`config.mk`:
```
export PLATFORM = ihp-sg13g2
export DESIGN_NAME = fifo_rd_packer
export DESIGN_NICKNAME = d
export VERILOG_FILES = /design/src/rtl/fifo_pack_pkg.sv /design/src/rtl/fifo_pack_idle_timer.sv /design/src/rtl/fifo_rd_packer.sv
export SDC_FILE = /design/constraint.sdc
export NUM_CORES = 1
export LEC_CHECK = 0
export ABC_AREA = 0
export BUFFER_PORTS_ARGS = -buffer_cell sg13g2_buf_4
export CORE_UTILIZATION = 50
export CTS_CLUSTER_DIAMETER = 100
export DETAILED_ROUTE_END_ITERATION = 12
export PLACE_DENSITY = 0.77
export SETUP_SLACK_MARGIN = 0.15
export SYNTH_ARGS = -nofsm -noshare
export SYNTH_HDL_FRONTEND = slang
export SYNTH_SLANG_ARGS = --single-unit
```
`constraint.sdc`:
```
create_clock -name rclk -period 1.3 [get_ports rclk]
set_clock_uncertainty 0.2 [all_clocks]
set_input_delay 0.13 -clock rclk [delete_from_list [all_inputs] [get_ports rclk]]
set_output_delay 0.13 -clock rclk [all_outputs]
set_load 0.01 [all_outputs]
```
`src/rtl/fifo_pack_pkg.sv`:
```
// Shared constants and helpers for the FIFO read-side packer.
package fifo_pack_pkg;

  // Default geometry: 8-bit FIFO entries packed four to a word.
  localparam int DEF_DSIZE   = 8;
  localparam int DEF_NLANES  = 4;
  localparam int DEF_TIMEOUT = 16;

  // Widest keep mask the helper below can produce.
  localparam int MAX_LANES = 64;

  // Lane counter must represent 0..NLANES inclusive.
  localparam int LANE_CNT_W = $clog2(DEF_NLANES + 1);

  // Idle counter must represent 0..TIMEOUT inclusive.
  localparam int IDLE_CNT_W = $clog2(DEF_TIMEOUT + 1);

  function automatic int laneCountWidth(input int nlanes);
    return $clog2(nlanes + 1);
  endfunction

  function automatic int idleWidth(input int timeout);
    return $clog2(timeout + 1);
  endfunction

  // Thermometer mask: the low 'count' bits set, everything above cleared.
  function automatic logic [MAX_LANES-1:0] keepMask(input int count);
    logic [MAX_LANES-1:0] mask;
    mask = '0;
    for (int i = 0; i < MAX_LANES; i++) begin
      if (i < count) mask[i] = 1'b1;
    end
    return mask;
  endfunction

endpackage

```
`src/rtl/fifo_pack_idle_timer.sv`:
```
// Saturating idle counter: counts enabled cycles since the last clear and
// flags when TIMEOUT has been reached.
module fifo_pack_idle_timer
  import fifo_pack_pkg::*;
#(
  parameter int TIMEOUT = DEF_TIMEOUT
) (
  input  logic clk,
  input  logic rst_n,
  input  logic i_clear,
  input  logic i_enable,
  output logic o_expired
);

  localparam int IW = idleWidth(TIMEOUT);

  logic [IW-1:0] r_idle;

  // Clear wins over counting; the counter parks at TIMEOUT once it gets there.
  always_ff @(posedge clk or negedge rst_n) begin
    if (!rst_n) begin
      r_idle <= '0;
    end else if (i_clear) begin
      r_idle <= '0;
    end else if (i_enable && (r_idle != IW'(TIMEOUT))) begin
      r_idle <= r_idle + IW'(1);
    end
  end

  assign o_expired = (r_idle == IW'(TIMEOUT));

endmodule

```
`src/rtl/fifo_rd_packer.sv`:
```
// Read-domain FIFO consumer: pops entries, packs NLANES of them into one wide
// word and hands words out on a valid/ready stream. Partial words leave on
// flush or after an idle timeout, with a keep mask marking the live lanes.
module fifo_rd_packer
  import fifo_pack_pkg::*;
#(
  parameter int DSIZE   = DEF_DSIZE,
  parameter int NLANES  = DEF_NLANES,
  parameter int TIMEOUT = DEF_TIMEOUT
) (
  input  logic                    rclk,
  input  logic                    rrst_n,
  input  logic                    rempty,
  input  logic [DSIZE-1:0]        rdata,
  output logic                    rinc,
  input  logic                    flush,
  output logic                    out_valid,
  input  logic                    out_ready,
  output logic [DSIZE*NLANES-1:0] out_data,
  output logic [NLANES-1:0]       out_keep
);

  localparam int CW = laneCountWidth(NLANES);

  logic [NLANES-1:0][DSIZE-1:0] r_acc;
  logic [CW-1:0]                r_cnt;
  logic [DSIZE*NLANES-1:0]      r_outData;
  logic [NLANES-1:0]            r_outKeep;
  logic                         r_outValid;

  logic                    w_outFree;
  logic                    w_full;
  logic                    w_hasData;
  logic                    w_timeout;
  logic                    w_xfer;
  logic                    w_pop;
  logic                    w_idleClear;
  logic [NLANES-1:0]       w_keep;
  logic [NLANES-1:0]       w_laneWe;
  logic [DSIZE*NLANES-1:0] w_wordData;

  // The output register can take a new word when it is empty or draining now.
  assign w_outFree = !r_outValid || out_ready;
  assign w_full    = (r_cnt == CW'(NLANES));
  assign w_hasData = (r_cnt != '0);

  // A word moves to the output on a full accumulator, or early on flush/timeout.
  assign w_xfer = w_outFree && (w_full || (w_hasData && (flush || w_timeout)));

  // Keep popping while there is room, including the cycle the accumulator empties.
  assign w_pop = rrst_n && !rempty && (!w_full || w_xfer);

  assign w_keep      = NLANES'(keepMask(int'(r_cnt)));
  assign w_idleClear = w_pop || w_xfer || !w_hasData;

  // Pick the lane the popped entry lands in and build the masked outgoing word.
  always_comb begin
    w_laneWe   = '0;
    w_wordData = '0;
    for (int i = 0; i < NLANES; i++) begin
      if (w_pop) begin
        w_laneWe[i] = w_xfer ? (i == 0) : (r_cnt == CW'(i));
      end
      w_wordData[i*DSIZE +: DSIZE] = w_keep[i] ? r_acc[i] : '0;
    end
  end

  // Accumulator lanes capture the FIFO head when selected.
  always_ff @(posedge rclk or negedge rrst_n) begin
    if (!rrst_n) begin
      r_acc <= '0;
    end else begin
      for (int i = 0; i < NLANES; i++) begin
        if (w_laneWe[i]) r_acc[i] <= rdata;
      end
    end
  end

  // Lane count: a pop during a transfer starts the next word at one entry.
  always_ff @(posedge rclk or negedge rrst_n) begin
    if (!rrst_n) begin
      r_cnt <= '0;
    end else if (w_xfer) begin
      r_cnt <= w_pop ? CW'(1) : '0;
    end else if (w_pop) begin
      r_cnt <= r_cnt + CW'(1);
    end
  end

  // Output register: load on transfer, drop valid once accepted, hold payload.
  always_ff @(posedge rclk or negedge rrst_n) begin
    if (!rrst_n) begin
      r_outData  <= '0;
      r_outKeep  <= '0;
      r_outValid <= 1'b0;
    end else if (w_xfer) begin
      r_outData  <= w_wordData;
      r_outKeep  <= w_keep;
      r_outValid <= 1'b1;
    end else if (out_ready) begin
      r_outValid <= 1'b0;
    end
  end

  fifo_pack_idle_timer #(
    .TIMEOUT(TIMEOUT)
  ) u_idleTimer (
    .clk      (rclk),
    .rst_n    (rrst_n),
    .i_clear  (w_idleClear),
    .i_enable (w_hasData),
    .o_expired(w_timeout)
  );

  assign rinc      = w_pop;
  assign out_valid = r_outValid;
  assign out_data  = r_outData;
  assign out_keep  = r_outKeep;

endmodule
```
==> summary.txt, run 1 <==
Outcome
  – Status: complete, but fails checks
  – Violations in the final reports: negative hold slack, max-fanout violations, negative setup slack

STA
  – Worst relative slew slack: 89.84%
  – Setup WS post-layout: -94.56 ps
  – RSZ-0062 raised after global routing: yes
  – Max Clk Rate: 717.1 MHz
  – Final setup fails: 62
  – Least-Margin Pin Slew: about 250 ps
  – Post-route fraction of the period consumed by the critical path: 107.3%
  – Clock period minus worst slack: 1395 ps
  – Worst Hold Slack: -117.3 ps
  – Number of max-fanout violations in the final report: 1
  – Final hold violations: 1
  – Setup tns final: -2401 ps
  – Number of pins with negative max-slew slack in the final report: 0

Logic synthesis
  – Dominant combinational cell family by area after synthesis: multiplexers
  – Number of instances in the synthesized netlist: 267
  – Average size of a mapped cell: 21.94 um^2
  – Area fraction in and, or, nand and nor cells after synthesis: 11.46%
  – Sequential-to-total area share from yosys stat: 64.41%
  – Post-Syn Nets: 280
  – Post-synth cell types: 26
  – Count of synthesis-stage warnings from yosys: 1
  – Post-synth design cell area: 0.005857 mm^2
  – Area fraction in compound gates after synthesis: 5.700%
  – Synth Register Bits: 77
  – Portion of netlist area occupied by mux cells: 12.39%
  – Xor and xnor area share after synthesis: 1.487%

Global route
  – Vias in the first global route: 2511
  – Total congestion overflow: 0
  – Largest net degree at the start of global routing: 17
  – Antenna violations before repair: 0
  – Global-route wire length before repair: 17110 um
  – Overall track demand over capacity in global routing: 7.566%

Power
  – Worst vdd ir: 14.64 mV
  – P_leak: 0.2840 uW
  – Total power density per cell area: 1054 mW/mm^2

Worst setup path
  – Maximum cell stage delay along the critical path: 220 ps
  – CP delay by family, top: simple AND/OR/NAND/NOR gates
  – Crit-path max FO: 6
  – Buffers and inverters on the worst path: 2
  – CP Cell Sequence: nand2b_2 -> nor4_2 -> o21ai_1 -> nand4_1 -> buf_2 -> buf_8 -> mux2_1
  – Required time reported for the critical path endpoint: 1310 ps
  – Critical Path Sink Type: register
  – Cell type of the slowest stage on the worst timing path: o21ai_1
  – Arrival time at the worst endpoint: roughly 1400 ps
  – Worst Setup Path Type: reg -> reg
  – Startpoint kind of the worst setup timing path: register

Die
  – Die footprint: 0.02051 mm^2
  – Total number of placement rows: 28
  – Std-Cell Core Area: 0.01138 mm^2
  – Initial standard-cell utilization of the core: 51.47%
  – Die boundary width: 143.2 um
  – Vertical die dimension: 143.2 um
  – Count of boundary I/O pins: 51
  – Num tapcells: 0

Route
  – Starting DRT DRC Count: 186
  – Post-DRT Antenna Nets: 0
  – Routed via count: 2328
  – DRC errors left: 0
  – Total detailed-routing wirelength: between 10000 and 15000 um
  – Via-to-Cell Ratio: 5.720
  – Detailed Routing Iterations Pass 1: 4
  – Mean routed wirelength per cell: 26.49 um

Placement
  – Cell count after placement: ~350
  – Instance area after placement: 0.006831 mm^2
  – Post-DP HPWL: between 7000 and 8000 um
  – Port Buf Inserts: 50
  – RD Place Congestion: 0.4652

CTS
  – Clock Sinks: 77
  – CTS hold repair buffers: 9
  – H-tree levels: 4
  – Insertion delay of the later-clocked pin in the worst-skew pair: 330 ps
  – Root Buffer: buf_4
  – Max Root-Sink Buffers: 2
  – TritonCTS buffer count: 17
  – TritonCTS clock tree: built
  – Clock-pin slew of the registers on the worst-case setup and hold paths: 40 ps

Final layout
  – Footprint of the multi-input gates: about 0.0020 mm^2
  – Total area of sequential cells: 0.003776 mm^2
  – Ratio of cells with drive above 1 in the final layout: 33.17%
  – Final Net Count: 407
  – Fillcell total: between 400 and 500
  – Antenna Cells: 0
  – Finished Layout Cells: between 400 and 500
  – P&R area growth vs syn: 38.07%
  – Final std cell area, no fill: between 0.008 and 0.009 mm^2

Min path
  – Worst min-delay path category: in -> reg

Run
  – Maxcap violations: 0
## cell usage in the layout (no fill, tap or decap)
cell,count
buf_1,48
xor2_1,3
inv_2,1
or2_1,2
buf_4,51
and2_1,1
dfrbpq_1,75
mux2_1,40
and4_2,1
and3_1,1
nor2_2,5
nand3_1,1
xnor2_1,3
nand2_1,27
nor2_1,4
a21o_2,1
a21o_1,1
a21oi_1,1
nor2b_1,2
o21ai_1,32
nor4_2,2
nand2b_1,3
buf_8,34
buf_16,4
inv_1,13
dfrbpq_2,2
dlygate4sd3_1,9
nor2b_2,1
a21oi_2,1
nor3_2,2
and2_2,1
nor3_1,1
nand4_1,5
nand2_2,21
buf_2,7
nand2b_2,1
## registers in the layout (all words and copies together) (netlist names)
register	cells
out_data	32
out_keep	4
out_valid	1
r_acc	32
r_cnt	3
u_idleTimer.r_idle	5
## routing by layer
metal   track usage, %  share of wire, %  wire length, um  vias up
Metal1               -                 -                -     1233
Metal2           20.21                57             6183     1058
Metal3           11.10                41             4380       37
Metal4               0               2.0              217        0
Metal5               0                 0                0        -
## cell usage after synthesis
master    instances  share of area, %
dfrbpq_1         77                64
nand2_1          48               5.9
mux2_1           40                12
o21ai_1          32               5.0
inv_1            11               1.0
nor2_1            9               1.1
buf_4             7               1.7
nand4_1           5              0.93
buf_2             4              0.62
buf_1             3              0.37
nand2b_1          3              0.46
nor2b_1           3              0.46
nor3_1            3              0.46
xnor2_1           3              0.74
xor2_1            3              0.74
a21o_1            2              0.43
a21oi_1           2              0.31
and2_1            2              0.31
buf_8             2              0.81
or2_1             2              0.31
and3_1            1              0.22
and4_2            1              0.28
nand2b_2          1              0.25
nand3_1           1              0.15
nor4_1            1              0.19
nor4_2            1              0.37
## kinds of logic after synthesis
| kind of cell | Yosys count |
|---|---|
| DFF | 77 |
| AOI/OAI and AO/OA | 36 |
| buffers and inverters | 27 |
| muxes | 40 |
| xor gates and xnor gates | 6 |
| and+or+nand+nor | 81 |
## what timing repair did
action / CTS / global route
endpoints found under the setup margin: 78 / 78
endpoints found under the hold margin: 39 / 1
resized for setup: 53 / 13
pin swaps: 14 / 13
setup buffers: 12 / 6
## worst min-delay path, stage by stage
cell	delay, ps
buf_4	60
nand2b_1	70
nor2_2	60
xnor2_1	70
## path summary, 6_finish.rpt
check                                            from  slack (ps)  cells after the start            to
worst max-delay path            u_idleTimer.r_idle[2]         -90                      7     r_acc[25]
worst min-delay path                           rrst_n        -120                      4      r_cnt[0]
worst max register to register  u_idleTimer.r_idle[2]         -90                      7     r_acc[25]
max in group asynchronous                      rrst_n         450                      4   out_data[8]
worst min register to register           out_data[19]          90                      2  out_data[19]
min in group asynchronous                      rrst_n          90                      3      r_acc[7]
## area by class of cell
type | count | share of cell area (%)
Sequential cell | 77 | 46.69
Multi-Input combinational cell | 163 | 24.12
Timing Repair Buffer | 124 | 22.30
Clock buffer | 29 | 5.923
Inverter | 11 | 0.7628
Clock inverter | 3 | 0.2019
## through the flow
step                worst slack, ps  total power (uW)  util [%]
floorplan                     37.04              5675         -
global placement              10.36              6169     60.03
detailed placement           -12.46              6225     60.03
CTS                          -72.14              8376     69.55
global route                 -227.9              8883     71.06
finish                       -94.56              8521     71.06
## where the power goes
group	internal (uW)	total (uW)	switching [uW]
clock	1040	1690	652
combinational	1400	2250	856
sequential	4280	4580	299
(Power assumes the default switching activity.)
==> inputs of run 2 (changes only) <==
Settings changed: MAX_ROUTING_LAYER from default to Metal4.
==> run 2 against run 1 <==
The flow still finishes with violations (negative hold slack, max-fanout violations, negative setup slack). Worst setup slack gained 2.8 ps. Worst hold slack better by 0.56 ps. Global-route usage up 2.9 points. Via count rose by 0.77%. Largest cell class unchanged. Core utilization unchanged.
==> summary.txt, run 2 (same netlist as run 1, synthesis figures left out) <==
Route
  – Detailed Routing Iterations Pass 1: 5 (+1)
  – Mean routed wirelength per cell: 26.50 um (about the same)
  – Total detailed-routing wirelength: 10790 um (about the same)
  – Starting DRT DRC Count: 161 (-13%)
  – Via-to-Cell Ratio: 5.764 (+0.77%)
  – Routed via count: 2346 (+0.77%)
  – DRC errors left: 0 (unchanged)
  – Post-DRT Antenna Nets: 0 (unchanged)

Global route
  – Vias in the first global route: 2528 (+0.68%)
  – Antenna violations before repair: 0 (unchanged)
  – Largest net degree at the start of global routing: 17 (unchanged)
  – Overall track demand over capacity in global routing: 10.52% (+2.9 points)
  – Global-route wire length before repair: 17160 um (+0.33%)
  – Total congestion overflow: 0 (unchanged)

Power
  – Worst vdd ir: 14.64 mV (about the same)
  – P_leak: 0.2840 uW (unchanged)
  – Total power density per cell area: 1054 mW/mm^2 (about the same)

STA
  – Number of pins with negative max-slew slack in the final report: 0 (unchanged)
  – Final hold violations: 2 (+1)
  – Max Clk Rate: 718.5 MHz (+0.20%)
  – Least-Margin Pin Slew: 253.8 ps (-0.9570 ps)
  – Clock period minus worst slack: 1392 ps (-2.767 ps)
  – Number of max-fanout violations in the final report: 1 (unchanged)
  – Post-route fraction of the period consumed by the critical path: 107.1% (-0.21 points)
  – Final setup fails: 60 (-3.2%)
  – Setup tns final: -2247 ps (+153.7 ps)
  – Worst relative slew slack: 89.88% (about the same)
  – Setup WS post-layout: -91.79 ps (+2.767 ps)
  – Worst Hold Slack: -116.7 ps (+0.5590 ps)
  – RSZ-0062 raised after global routing: yes

Worst setup path
  – Arrival time at the worst endpoint: 1410 ps (about the same)
  – Crit-path max FO: 6 (unchanged)
  – Worst Setup Path Type: reg -> reg
  – Crit path launch: u_idleTimer.r_idle[2]
  – Startpoint kind of the worst setup timing path: register
  – CP Cell Sequence: nand2b_2 -> nor4_2 -> o21ai_1 -> nand4_1 -> buf_2 -> buf_8 -> mux2_1
  – Required time reported for the critical path endpoint: 1320 ps (about the same)
  – Critical Path Sink Type: register
  – Cell type of the slowest stage on the worst timing path: o21ai_1
  – R2r worst-path depth: 7 (unchanged)
  – Maximum cell stage delay along the critical path: 220 ps (about the same)
  – Setup slack of the worst register-to-register path: -90 ps (about the same)
  – Reg2Reg Launch Point: u_idleTimer.r_idle[2]
  – Buffers and inverters on the worst path: 2 (unchanged)
  – Worst reg2reg path endpoint: r_acc[25]
  – CP delay by family, top: simple AND/OR/NAND/NOR gates

Die
  – Total number of placement rows: 28 (unchanged)
  – Count of boundary I/O pins: 51 (unchanged)
  – Die boundary width: 143.2 um (unchanged)
  – Std-Cell Core Area: 0.01138 mm^2 (unchanged)
  – Die footprint: 0.02051 mm^2 (unchanged)
  – Initial standard-cell utilization of the core: 51.47% (unchanged)
  – Num tapcells: 0 (unchanged)
  – Vertical die dimension: 143.2 um (unchanged)

Final layout
  – Ratio of cells with drive above 1 in the final layout: 33.17% (unchanged)
  – Commonest cells after routing, fill and taps aside: dfrbpq_1 (75), buf_4 (51), buf_1 (48)
  – P&R area growth vs syn: 38.07% (unchanged)
  – Final std cell area, no fill: 0.008087 mm^2 (unchanged)
  – Finished Layout Cells: 407 (unchanged)
  – Most common cell after layout, fill and taps aside: dfrbpq_1
  – Antenna Cells: 0 (unchanged)
  – Util after Layout: 71.06% (unchanged)
  – Final Net Count: 407 (unchanged)

Min path
  – Worst min-delay path category: in -> reg
  – Worst hold path cell count: 4 (unchanged)
  – Worst min-delay path startpoint: rrst_n
  – WHS Endpoint: r_cnt[0]

CTS
  – Clock-pin slew of the registers on the worst-case setup and hold paths: 40 ps (about the same)
  – Insertion delay of the later-clocked pin in the worst-skew pair: 340 ps (about the same)
  – Clock Sinks: 77 (unchanged)
  – TritonCTS buffer count: 17 (unchanged)
  – H-tree levels: 4 (unchanged)
  – TritonCTS clock tree: built
  – Max Root-Sink Buffers: 2 (unchanged)
  – Root Buffer: buf_4
  – CTS hold repair buffers: 9 (unchanged)

Outcome
  – Violations in the final reports: negative hold slack, max-fanout violations, negative setup slack
  – Status: complete, but fails checks

Run
  – Maxcap violations: 0 (unchanged)

Placement
  – Port Buf Inserts: 50 (unchanged)
  – Instance area after placement: 0.006831 mm^2 (unchanged)
  – Cell count after placement: 348 (unchanged)
  – Post-DP HPWL: 7687 um (unchanged)
  – RD Place Congestion: 0.5720 (+23%)
==> run 2: cell counts in the layout (fill, tap and decap cells not counted) <==
No cell type changed its count.
==> run 2: stage by stage <==
step           worst slack [ps]  total power, uW
2_1_floorplan             37.04             5675
3_3_place_gp              10.36             6169
3_5_place_dp             -12.46             6225
4_1_cts                  -72.14             8376
5_1_grt                  -227.9             8885
6_report                 -91.79             8520
==> run 2: layout make-up <==
type	instances	area, um^2
flip-flops and latches	77	3776
fillers	469	3293
multi-input cells	163	1950
repair buffers	124	1804
clock buffers	29	479.0
inverters	11	61.69
clock inverters	3	16.33
==> run 2: repair_timing <==
item	CTS	global route
resized for setup	53	13
hold endpoints to repair	39	1
pin swaps	14	13
setup buffers	12	6
cloned	0	0
setup endpoints to repair	78	78
==> run 2: report_power, final <==
part	internal (uW)	switching, uW
combinational	1400	856
sequential	4280	298
clock	1040	652
total	6710	1810
==> run 2: how the worst max path moves through the flow <==
| stage | to | cells past startpoint |
|---|---|---|
| 2_1_floorplan | r_acc[0] | 7 |
| 3_3_place_gp | out_data[2] | 4 |
| 3_5_place_dp | out_data[1] | 7 |
| 4_1_cts | rinc | 5 |
| 5_1_grt | r_acc[25] | 7 |
| 6_report | r_acc[25] | 7 |
==> run 2: worst min-delay path, cell delays in order <==
cell      delay [ps]
buf_4             60
nand2b_1          70
nor2_2            60
xnor2_1           70
==> run 2: layer usage <==
| layer | GRT usage [%] | routed length (um) |
|---|---|---|
| Metal3 | 11.13 | 4445 |
| Metal5 | - | 0 |
| Metal2 | 20.24 | 6159 |
| Metal4 | 0 | 183 |
